===== config.mk =====
export PLATFORM = asap7
export DESIGN_NAME = alu_core
export DESIGN_NICKNAME = d
export VERILOG_FILES = /design/src/rtl/alu_core.sv
export SDC_FILE = /design/constraint.sdc
export NUM_CORES = 1
export LEC_CHECK = 0
export ABC_AREA = 1
export BUFFER_PORTS_ARGS = -buffer_cell BUFx4_ASAP7_75t_R
export CORE_MARGIN = 3
export CORE_UTILIZATION = 55
export CORNER = BC
export CTS_CLUSTER_DIAMETER = 15
export DETAILED_ROUTE_END_ITERATION = 6
export PLACE_DENSITY = 0.73
export SYNTH_ARGS = -nofsm -noshare
export SYNTH_HDL_FRONTEND = slang
export SYNTH_SLANG_ARGS = --single-unit
export TNS_END_PERCENT = 100

===== constraint.sdc =====
# times in ps, capacitances in fF
create_clock -name clk -period 330 [get_ports clk]
set_input_delay 0 -clock clk [delete_from_list [all_inputs] [get_ports clk]]
set_output_delay 0 -clock clk [all_outputs]
set_load 2 [all_outputs]

===== src/rtl/alu_core.sv =====
// alu_core: single-cycle registered ALU with zero and signed-overflow flags
module alu_core #(
    parameter int WIDTH = 32
) (
    input  logic             clk,
    input  logic             reset,
    input  logic [WIDTH-1:0] data1,
    input  logic [WIDTH-1:0] data2,
    input  logic [3:0]       ctrl,
    output logic             zero,
    output logic [WIDTH-1:0] result,
    output logic             overflow
);
    localparam logic [3:0] OP_AND = 4'b0000;
    localparam logic [3:0] OP_OR  = 4'b0001;
    localparam logic [3:0] OP_ADD = 4'b0010;
    localparam logic [3:0] OP_SUB = 4'b0110;
    localparam logic [3:0] OP_SLT = 4'b0111;
    localparam logic [3:0] OP_XOR = 4'b1100;
    localparam int MSB = WIDTH - 1;
    logic [WIDTH-1:0] sum;
    logic [WIDTH-1:0] diff;
    logic             lt;
    logic             ovf_add;
    logic             ovf_sub;
    logic [WIDTH-1:0] next_result;
    logic             next_overflow;
    // Combinational datapath; SLT uses a true signed compare so it is immune to subtraction overflow
    always_comb begin
        sum = data1 + data2;
        diff = data1 - data2;
        lt = $signed(data1) < $signed(data2);
        ovf_add = (data1[MSB] == data2[MSB]) && (sum[MSB] != data1[MSB]);
        ovf_sub = (data1[MSB] != data2[MSB]) && (diff[MSB] != data1[MSB]);
        next_result = (ctrl == OP_AND) ? (data1 & data2) :
                      (ctrl == OP_OR)  ? (data1 | data2) :
                      (ctrl == OP_ADD) ? sum :
                      (ctrl == OP_SUB) ? diff :
                      (ctrl == OP_SLT) ? {{(WIDTH-1){1'b0}}, lt} :
                      (ctrl == OP_XOR) ? (data1 ^ data2) : '0;
        next_overflow = (ctrl == OP_ADD) ? ovf_add :
                        (ctrl == OP_SUB) ? ovf_sub : 1'b0;
    end
    // Register result and flags together so zero never lags result
    always_ff @(posedge clk) begin
        if (reset) begin
            result <= '0;
            zero <= 1'b1;
            overflow <= 1'b0;
        end else begin
            result <= next_result;
            zero <= (next_result == '0);
            overflow <= next_overflow;
        end
    end
endmodule


# Word level (Yosys, flattened, before mapping)
# Index checks and enable logic that the tools add are counted.
# totals
in_bits	70
out_inout_bits	34
elab_cells	30
register_bits	34
# op_classes
n_addsub	2
n_mux	8
bitwise	3
n_reduce_logical	4
eq_ne	9
magnitude_cmp	1
# op_table
op	n
$mux W32	6
$add A32 B32 Y32	1
$and A32 B32 Y32	1
$logic_not A32 Y1	1
$lt A32 B32 Y1	1
$or A32 B32 Y32	1
$sub A32 B32 Y32	1
$xor A32 B32 Y32	1
$eq A4 B3 Y1 const B	2
$eq A4 B1 Y1 const B	1
$eq A4 B2 Y1 const B	1
$eq A4 B4 Y1 const B	1
$logic_not A4 Y1	1
$ne A1 B1 Y1	3
$logic_and A1 B1 Y1	2
$mux W1	2
$eq A1 B1 Y1	1

# Depth between registers and ports, before layout
# Gate-level depths: netlist of run 1.
# logic_depth
word_depth	8
mapped_depth	19
depth_no_buf	19

# Least setup slack after synthesis of run 1
# Ideal clock, no wire load.
# synth_timing
path_kind	input -> register
startpoint	input data1[14]
endpoint	register zero
arrival_ps	301.1
required_ps	318.8
stages	18
setup_time_ps	11.2
slack_ps	17.7
cell_sequence	BUFx3 > XNOR2x2 > NAND2x1 > NOR2x1 > AND2x2 > AND2x2 > OAI21x1 > NAND2x1 > AO21x1 > AOI21x1 > FAx1 > OR5x1 > NAND3x1 > NOR2x1 > NAND3x1 > NOR3x1 > NAND3x1 > OAI21x1
# synth_via
elab_chain_cells	8
elab_cells_between_ends	13
cone_classes	2 x add/sub; 1 x order compare; 6 x mux; 3 x bitwise; 1 x reduce/logical
# synth_lines
element	line_no	rtl
start: declaration	7	input logic [WIDTH-1:0] data1,
branches (longest 6 deep; another with $lt A32 B32 Y1)	n/a	
$mux W32 (*)	35	next_result = (ctrl == OP_AND) ? (data1 & data2) :
$logic_not A32 Y1 (*)	52	zero <= (next_result == '0);
end signal: assignment	52	
end: declaration	10	output logic zero,
# Mark *: on every way between the ends.
# A chain may end at the register's enable or synchronous reset.

# Worst setup path after layout of run 1
# layout_timing
startpoint	input data2[25]
endpoint	register zero
# layout_via
elab_chain_cells	8
elab_cells_between_ends	13
cone_classes	2 x add/sub; 1 x order compare; 6 x mux; 3 x bitwise; 1 x reduce/logical
# layout_lines
element	line_no	rtl
start: declaration	8	input logic [WIDTH-1:0] data2,
branches (longest 6 deep; another with $lt A32 B32 Y1)	n/a	
$mux W32 (*)	35	
$logic_not A32 Y1 (*)	52	
# Marked as above.

==> out/summary.log, run 1 <==
[floorplanning] boundary pin count 104
[floorplanning] area of the placeable core 216 um^2
[finish] most frequent standard cell in the layout excluding fill and tap cells INVx1
[grt] Top Usage Layer GRT M2
[grt] Tot GR Track Use 8.67%
[synthesis] Async S/R FF share, synth 0%
[worst_setup_path] worst-path fanout max 5
[finish] diodes inserted 0
[worst_setup_path] critical path launch point type primary input
[sta] maximum frequency from static timing analysis 3.59 GHz
[sta] setup TNS 0 ps
[finish] area used by multi-input combinational logic 97.5 um^2
[clock_network] CTS Buf Count 5
[power_and_ir_drop] Max VDD drop 3.25 mV
[synthesis] most common flop cell mapped by yosys DFFHQNx1
[sta] Worst slew margin 70.1%
[worst_setup_path] worst path arrival time 315 ps
[grt] maximum number of pins on one net before global-route repair 21
[synthesis] mean instance size in the synthesized netlist 0.101 um^2
[sta] final number of max-transition violations 0
[finish] number of nets in the final layout 1391
[clock_network] total number of H-tree levels 2
[sta] Final period util 84.3%
[synthesis] flops & latches, synth 34
[finish] Syn-to-layout area delta 12.2%
[floorplanning] DIE WIDTH 20.8 um
[floorplanning] Die Height 20.8 um
[detailed_routing] Routed WL per cell 2.21 um
[detailed_routing] antenna-violating nets left 0
[power_and_ir_drop] power density over the cells 6860 nW/um^2
[grt] GR Util M2 20.0%
[grt] wire length of the first global-routing pass 4.81 mm
[floorplanning] die area 434 um^2
[detailed_routing] via total after detailed routing 10060
[sta] RSZ-0062 raised after global routing no
[detailed_routing] detailed-route vias per instance 7.05
[finish] fraction of layout instances using a drive strength above 1 26.7%
[synthesis] number of instances in the synthesized netlist 1202
[finish] most frequent cells in the layout INVx1, NAND2x1, NOR2x1
[place] post-placement setup slack 6.32 ps
[sta] worst-margin pin slew 95.7 ps
[grt] M3 global-route usage 16.5%
[clock_network] clock-pin slew on the worst setup and hold paths 15 ps
[place] GP Congestion 0.607
[worst_setup_path] CP Class in -> reg
[detailed_routing] drt total wl 3.15 mm
[grt] M4 track utilization from global routing 3.36%
[worst_setup_path] Setup crit end kind flip-flop
[detailed_routing] first-pass iteration count of the detailed router 4
[synthesis] most area-consuming cells after synthesis AOI21x1, NAND2x1, NOR2x1
[finish] number of fillers in the final layout 1359
[grt] global route total overflow 0
[worst_setup_path] data required time of the critical path 366 ps
[sta] Final setup viols 0
[min_path] Hold/Removal Path Class in -> reg
[job] number of max-capacitance violations reported 0
[detailed_routing] residual DRC count 0
[power_and_ir_drop] leakage component of the power 86.9 nW
[floorplanning] standard-cell row count 54
[detailed_routing] count of routing violations after the opening detailed-route iteration 202
[place] HPWL reported at the end of detailed placement 2.84 mm
[outcome] result of the run complete, no violations
[worst_setup_path] cell with the largest stage delay on the worst path OR5x1
[clock_network] clock buffer depth 2
[clock_network] number of clock sinks seen by CTS 34
[synthesis] yosys warns 1
[worst_setup_path] longest individual stage delay on the worst path 37 ps
[synthesis] cell taking the most area after synthesis AOI21x1
[grt] number of global-route vias before repair 9144
[sta] hold violation count in the final report 0
[synthesis] Unique masters post-synth 44
[clock_network] TritonCTS clock tree built
[synthesis] number of nets produced by synthesis 1275
[floorplanning] Initial Utilization 56.2%
[clock_network] count of buffers added by post-CTS timing repair for setup 0
[synthesis] Yosys top cell area share 13.7%
[synthesis] sequential fraction of the synthesis area 8.18%
[finish] flip-flop and latch area 9.91 um^2
[sta] final critical delay including setup and external delays 278 ps
[synthesis] cell area after synthesis 121 um^2
[worst_setup_path] cell-by-cell trace of the critical path BUFx4 -> XOR2x2 -> NOR2x1 -> NAND2x1 -> NOR2x1 -> AND2x2 -> OAI21x1 -> NAND2x1 -> AO21x1 -> AOI21x1 -> FAx1 -> OR5x1 -> NAND3x1 -> NOR2x1 -> NAND3x1 -> NOR3x1 -> NAND3x1 -> OAI21x1
[clock_network] CTS root buffer BUFx4
[place] Port Buffer Count 103
[sta] Worst Setup Slack, final 51.7 ps
## cells in the mapped netlist (2+ instances only)
cell type	count
AO32x1	4
NOR3x1	11
AOI221x1	2
NAND2x2	6
OAI22x1	2
OA211x2	4
FAx1	3
BUFx6f	7
AND4x1	2
XOR2x2	35
AND2x2	50
XNOR2x2	27
DFFHQNx1	34
OR2x2	13
AO221x1	11
NOR2x2	8
AOI21x1	142
AND2x4	3
AOI211x1	5
OA21x2	29
OAI21x1	119
MAJx2	11
BUFx3	13
INVx3	2
NOR2x1	167
AO21x1	33
NAND3x1	16
INVx2	6
BUFx4f	2
OA22x2	3
OR5x1	2
NAND2x1	173
BUFx2	12
AND3x1	13
INVx1	223
## routing by layer
metal / wire (um) / share of wire, % / vias to the layer above
M1: - / - / 4035
M2: 1120 / 35 / 5290
M3: 1420 / 45 / 660
M4: 500 / 16 / 75
M5: 120 / 3.8 / 0
M6: 0 / 0 / 0
M7: 0 / 0 / -
## critical path, delay by kind of cell
kind	cells	cell delay (ps)
buf+inv	1	19
compound gates	4	51
simple gates	11	194
fa+ha+maj	1	17
xor+xnor	1	29
## cell type report
cell class / count / area share [%]
clock buffers: 8 / 0.686
inverters: 232 / 7.60
multi-input cells: 901 / 71.8
flip-flops and latches: 34 / 7.29
well taps: 108 / 2.32
repair buffers: 144 / 10.3
## logic make-up (layout without fill, tap and decap cells)
| group | after synthesis | in the layout | synth area share (%) |
|---|---|---|---|
| xor gates and xnor gates | 64 | 64 | 8.50 |
| adders and majority gates | 14 | 14 | 1.70 |
| and+or+nand+nor | 466 | 466 | 36.2 |
| AOI/OAI and AO/OA | 357 | 357 | 34.1 |
| buffers and inverters | 267 | 384 | 11.3 |
| DFF | 34 | 34 | 8.18 |
## what timing repair did
item / CTS / global route
gates resized for setup: 0 / 0
hold buffers: 2 / 0
hold endpoints to repair: 14 / 0
## flip-flops by register name, indices dropped and copies added, names as in the netlist
register	count
overflow	1
zero	1
result	32
## power breakdown
part / total [W] / internal, W / switching (W)
logic: 0.000647 / 0.000251 / 0.000395
clock network: 0.000116 / 0.0000676 / 0.0000486
registers: 0.000170 / 0.000168 / 0.00000226
total: 0.000933 / 0.000486 / 0.000446
## metrics by stage
| stage | total power (W) | hold slack [ps] | std cells | utilization [%] | area (um^2) |
|---|---|---|---|---|---|
| floorplan | 0.000689 | 15.9 | 1202 | - | 121 |
| global placement | 0.000814 | 24.6 | 1417 | 62.5 | 135 |
| detailed placement | 0.000819 | 24.8 | 1417 | 62.5 | 135 |
| CTS | 0.000933 | 2.49 | 1427 | 63.0 | 136 |
| global route | 0.000966 | 3.46 | 1427 | 63.0 | 136 |
| finish | 0.000933 | 3.97 | 1427 | 63.0 | 136 |
## path summary, 6_finish.rpt
| kind | slack [ps] | startpoint | to | cells past startpoint |
|---|---|---|---|---|
| worst max-delay path | 52 | data2[25] | zero$_SDFF_PP1_ | 18 |
| worst min-delay path | 4 | ctrl[3] | result[0]$_SDFF_PP0_ | 4 |
Power figures use the tool's default switching activity.
==> run 2, diff against run 1 <==
Settings changed: PLACE_DENSITY 0.73 to 0.76.
Clock period 330 ps to 250 ps, I/O delays scaled along.
==> run 2 against run 1 <==
  * Setup slack worse by 48 ps
  * Non-clock buffer count rose by 249
  * Utilization grew 11 points
  * Largest power group unchanged
  * Global-route usage up 0.37 points
  * Largest cell class unchanged
==> out/summary.log, run 2 (synthesized netlist as in run 1, its figures left out) <==
[outcome] result of the run complete, no violations
[finish] register ranked first by flip-flop count result
[detailed_routing] detailed-route vias per instance 6.60
[finish] number of nets in the final layout 1640
[power_and_ir_drop] Max VDD drop 4.59 mV
[sta] Worst Setup Slack, final 3.99 ps
[floorplanning] standard-cell row count 54
[finish] diodes inserted 0
[grt] Tot GR Track Use 9.05%
[worst_setup_path] worst-path fanout max 3
[worst_setup_path] worst path arrival time 283 ps
[clock_network] CTS root buffer BUFx4
[sta] final number of max-transition violations 0
[finish] number of flip-flops under the largest register name 32
[job] number of max-capacitance violations reported 0
[clock_network] CTS Buf Count 5
[sta] worst-margin pin slew 91.5 ps
[detailed_routing] first-pass iteration count of the detailed router 4
[floorplanning] boundary pin count 104
[power_and_ir_drop] power density over the cells 8880 nW/um^2
[floorplanning] Initial Utilization 56.2%
[place] area post-placement 157 um^2
[detailed_routing] drt total wl 3.30 mm
[sta] final critical delay including setup and external delays 246 ps
[floorplanning] DIE WIDTH 20.8 um
[finish] design area 159 um^2
[grt] maximum number of pins on one net before global-route repair 21
[clock_network] clock buffer depth 2
[floorplanning] die area 434 um^2
[grt] number of global-route vias before repair 10223
[clock_network] clock-pin slew on the worst setup and hold paths 15 ps
[detailed_routing] DR WL M3 1.54 mm
[worst_setup_path] CP Class in -> reg
[worst_setup_path] Setup crit end kind flip-flop
[finish] Util after Layout 73.7%
[grt] wire length of the first global-routing pass 5.05 mm
[detailed_routing] Routed WL per cell 1.97 um
[sta] RSZ-0062 raised after global routing yes
[sta] hold violation count in the final report 0
[clock_network] number of clock sinks seen by CTS 34
[sta] Final period util 98.4%
[finish] Syn-to-layout area delta 31.2%
[worst_setup_path] data required time of the critical path 287 ps
[floorplanning] area of the placeable core 216 um^2
[clock_network] TritonCTS clock tree built
[sta] maximum frequency from static timing analysis 4.06 GHz
[place] GP Congestion 0.609
[finish] fraction of layout instances using a drive strength above 1 39.2%
[worst_setup_path] critical path launch point type primary input
[detailed_routing] via total after detailed routing 11067
[detailed_routing] routed length on M2 1.07 mm
[floorplanning] Die Height 20.8 um
[detailed_routing] count of routing violations after the opening detailed-route iteration 164
[min_path] sink of the worst hold path result[0]$_SDFF_PP0_
[finish] most frequent standard cell in the layout excluding fill and tap cells BUFx3
[place] HPWL reported at the end of detailed placement 3.02 mm
[detailed_routing] antenna-violating nets left 0
[min_path] Cells on Worst Hold Path 4
[place] Port Buffer Count 103
[clock_network] total number of H-tree levels 2
[place] post-placement setup slack -56.2 ps
[detailed_routing] M4 wirelength from detailed routing 549 um
[sta] Worst slew margin 71.4%
[finish] largest registers in the final layout result (32), overflow (1), zero (1)
[grt] global route total overflow 0
[min_path] startpoint of the lowest-slack hold path ctrl[3]
[min_path] Hold/Removal Path Class in -> reg
[finish] most frequent cells in the layout BUFx3, INVx1, NAND2x1
[detailed_routing] residual DRC count 0
[sta] Final setup viols 0
[power_and_ir_drop] leakage component of the power 108 nW
==> run 2: cell types whose count changed in the layout (fill, tap and decap cells not counted), sizes merged <==
cell | previous run | this run
BUF | 152 | 401
==> run 2: per-layer routing <==
| metal | part of all wire, % | global-route usage [%] | vias to the layer above |
|---|---|---|---|
| M2 | 32 | 19.8 | 5677 |
| M6 | 0 | 0 | 0 |
| M4 | 17 | 3.35 | 102 |
| M5 | 4.4 | 2.66 | 2 |
| M1 | - | - | 4533 |
| M3 | 47 | 18.0 | 753 |
| M7 | 0 | 0 | - |
==> run 2: worst max-delay path, cell delays in order <==
cell,delay (ps)
BUFx4,16
XNOR2x2,26
NAND2x1,17
NOR2x2,14
AND2x2,18
AND2x2,15
OAI21x1,6
NAND2x1,11
AO21x1,19
AOI21x1,15
FAx1,16
OR5x1,33
NAND3x1,14
NOR2x1,11
NAND3x1,14
NOR3x1,14
NAND3x1,12
OAI21x1,8
==> run 2: how the worst max path moves through the flow <==
stage | startpoint | to | slack [ps] | cells after the start
2_1_floorplan | data1[20] | zero$_SDFF_PP1_ | -44 | 19
3_3_place_gp | data2[26] | zero$_SDFF_PP1_ | -50 | 18
3_5_place_dp | data1[5] | zero$_SDFF_PP1_ | -56 | 18
4_1_cts | data1[6] | zero$_SDFF_PP1_ | 0.7 | 18
5_1_grt | data1[18] | zero$_SDFF_PP1_ | -4 | 18
6_report | data1[18] | zero$_SDFF_PP1_ | 4 | 18
==> run 2: cell type report <==
type	count	area (um^2)
clock buffer	8	0.933
timing repair buffer	393	36.4
sequential	34	9.91
inverter	232	10.4
multi-input combinational	901	98.2
fill	1159	56.8
tap	108	3.15
==> run 2: power breakdown <==
part	switching, W	total (W)	leakage, nW	internal [W]
clock	0.0000633	0.000152	0.739	0.0000892
combinational	0.000563	0.00103	102	0.000471
sequential	0.00000299	0.000224	5.55	0.000221
==> run 2: timing repair <==
action	4_1_cts	5_1_grt
setup endpoints to repair	1	1
hold endpoints to repair	14	0
setup buffers	4	2
resized for setup	4	2
pin swaps	14	6
hold buffers	2	0
==> run 2: metrics by stage <==
step / power (W) / hold WS, ps / instances / TNS, ps
after floorplan: 0.000915 / 15.9 / 1202 / -52.5
after global placement: 0.00124 / 24.4 / 1660 / -64.5
after detailed placement: 0.00125 / 24.7 / 1660 / -87.2
after CTS: 0.00141 / 4.83 / 1674 / 0
after global routing: 0.00146 / 3.91 / 1676 / -3.83
final: 0.00141 / 4.45 / 1676 / 0
==> run 3, diff against run 2 <==
--- a/config.mk
+++ b/config.mk
@@ -8,5 +8,5 @@
 export ABC_AREA = 1
 export BUFFER_PORTS_ARGS = -buffer_cell BUFx4_ASAP7_75t_R
-export CORE_MARGIN = 3
+export CORE_MARGIN = 1
 export CORE_UTILIZATION = 55
 export CORNER = BC
==> constraint.sdc (replaced) <==
# times in ps, capacitances in fF
create_clock -name clk -period 250 [get_ports clk]
set_input_delay 25 -clock clk [delete_from_list [all_inputs] [get_ports clk]]
set_output_delay 25 -clock clk [all_outputs]
set_load 2 [all_outputs]
==> run 3 against run 2 <==
  * The flow now finishes with violations (setup timing)
  * Combinational power rose by 6%
  * Routed wire length shrank 1.3%
  * Die area down 35%
  * Clock power up 16%
  * Largest power group unchanged
  * Critical path type unchanged
==> out/summary.log, run 3 (synthesized netlist as in run 1, its figures left out) <==
[power_and_ir_drop] leakage component of the power 116 nW
[worst_setup_path] worst path arrival time 300 ps
[worst_setup_path] data required time of the critical path 287 ps
[finish] Syn-to-layout area delta 37.2%
[detailed_routing] DR WL M3 1.66 mm
[clock_network] CTS root buffer BUFx4
[floorplanning] DIE WIDTH 16.8 um
[finish] diodes inserted 0
[sta] maximum frequency from static timing analysis 3.79 GHz
[outcome] violated checks setup timing
[worst_setup_path] worst-path fanout max 4
[finish] number of standard cells in the layout, taps in and fillers out 1734
[floorplanning] boundary pin count 104
[sta] Worst Setup Slack, final -13.8 ps
[detailed_routing] routed length on M2 1.01 mm
[clock_network] TritonCTS clock tree built
[outcome] result of the run finished, violations left
[finish] fraction of layout instances using a drive strength above 1 41.9%
[detailed_routing] antenna-violating nets left 0
[min_path] Hold/Removal Path Class in -> reg
[detailed_routing] first-pass iteration count of the detailed router 4
[sta] Final setup viols 1
[clock_network] CTS Buf Count 5
[worst_setup_path] Setup crit end kind flip-flop
[sta] worst-margin pin slew 97.8 ps
[sta] Final period util 106%
[power_and_ir_drop] Max VDD drop 8.39 mV
[worst_setup_path] cell-by-cell trace of the critical path BUFx4f -> BUFx3 -> NOR2x1 -> OAI21x1 -> OAI21x1 -> INVx2 -> AOI21x1 -> OAI21x1 -> NAND2x1 -> AO21x1 -> AOI21x1 -> FAx1 -> OR5x1 -> NAND3x1 -> NOR2x1 -> NAND3x1 -> NOR3x1 -> NAND3x1 -> OAI21x1
[floorplanning] Initial Utilization 56.2%
[power_and_ir_drop] power density over the cells 8940 nW/um^2
[grt] number of global-route vias before repair 10796
[finish] register ranked first by flip-flop count result
[place] Port Buffer Count 103
[finish] number of nets in the final layout 1698
[place] Cell Count Post-Placement 1711
[finish] most frequent standard cell in the layout excluding fill and tap cells BUFx3
[worst_setup_path] longest individual stage delay on the worst path 33 ps
[floorplanning] Die Height 16.8 um
[clock_network] clock buffer depth 2
[sta] hold violation count in the final report 0
[floorplanning] area of the placeable core 216 um^2
[grt] global route total overflow 0
[sta] worst hold slack 5.19 ps
[grt] maximum number of pins on one net before global-route repair 21
[detailed_routing] M4 wirelength from detailed routing 508 um
[detailed_routing] count of routing violations after the opening detailed-route iteration 199
[worst_setup_path] critical path launch point type primary input
[clock_network] clock-pin slew on the worst setup and hold paths 16 ps
[power_and_ir_drop] total power draw 0.00149 W
[finish] largest registers in the final layout result (32), overflow (1), zero (1)
[place] GP Congestion 0.611
[detailed_routing] residual DRC count 0
[worst_setup_path] cell with the largest stage delay on the worst path OR5x1
[detailed_routing] via total after detailed routing 11500
[sta] RSZ-0062 raised after global routing yes
[job] number of max-capacitance violations reported 0
[finish] number of flip-flops under the largest register name 32
[worst_setup_path] most frequent cell on the critical path OAI21x1
[sta] Worst slew margin 69.4%
[floorplanning] die area 284 um^2
[finish] most frequent cells in the layout BUFx3, INVx1, NAND2x1
[floorplanning] standard-cell row count 54
[sta] final critical delay including setup and external delays 264 ps
[clock_network] number of clock sinks seen by CTS 34
[detailed_routing] detailed-route vias per instance 6.63
[clock_network] total number of H-tree levels 2
[place] HPWL reported at the end of detailed placement 2.90 mm
[detailed_routing] Routed WL per cell 1.88 um
[grt] Tot GR Track Use 14.0%
[detailed_routing] drt total wl 3.26 mm
[grt] wire length of the first global-routing pass 5.10 mm
[sta] final number of max-transition violations 0
[worst_setup_path] CP Class in -> reg
run 3: cell types whose count changed in the layout (fill, tap and decap cells not counted), moves of 4 or more:
cell | previous run | this run
BUFx3 | 279 | 328
BUFx4 | 108 | 80
BUFx4f | 1 | 25
BUFx6f | 9 | 21
NAND2x1 | 167 | 163
NAND2x2 | 12 | 16
run 3: final timing paths:
path	start	to	slack (ps)	cells after the start
hold / removal	reset	result[5]$_SDFF_PP0_	5	2
setup / recovery	data2[5]	zero$_SDFF_PP1_	-14	19
run 3: worst max-delay path: cells and delay by family:
family / cells / cell delay, ps
AOI/OAI and AO/OA: 7 / 96
adders and majority gates: 1 / 15
buffers and inverters: 3 / 35
and+or+nand+nor: 8 / 126
run 3: per-layer routing:
metal  share of wire, %  vias to the layer above  global-route usage [%]
M7                    0                        -                       0
M4                   16                       89                    2.85
M2                   31                     5991                    30.9
M5                  2.5                        0                    2.68
M1                    -                     4648                       -
M6                    0                        0                       0
M3                   51                      772                    30.7
run 3: repair_timing:
action,CTS,global route
setup buffers,11,4
setup endpoints to repair,1,1
gates resized for setup,61,5
pin swaps,59,28
hold buffers,0,0
hold endpoints to repair,0,0
run 3: power breakdown:
group	internal (W)	switching (W)	total, W
clock	0.000108	0.0000679	0.000176
combinational	0.000507	0.000578	0.00109
sequential	0.000221	0.00000299	0.000224
run 3: stage by stage:
| step | cell area, um^2 | setup WS (ps) | util [%] | setup TNS, ps |
|---|---|---|---|---|
| global route | 166 | -21.4 | 77.1 | -21.4 |
| floorplan | 122 | -68.9 | - | -128 |
| CTS | 166 | -13.9 | 76.9 | -13.9 |
| finish | 166 | -13.8 | 77.1 | -13.8 |
| global placement | 162 | -69.6 | 75.0 | -247 |
| detailed placement | 162 | -73.9 | 75.0 | -292 |
run 3: layout make-up:
type                    count  area, um^2
clock buffers               7        1.02
flip-flops and latches     34        9.91
multi-input cells         901        98.8
repair buffers            451        42.9
fillers                  1106        49.5
clock inverters             1      0.0729
inverters                 232        10.4
well taps                 108        3.15
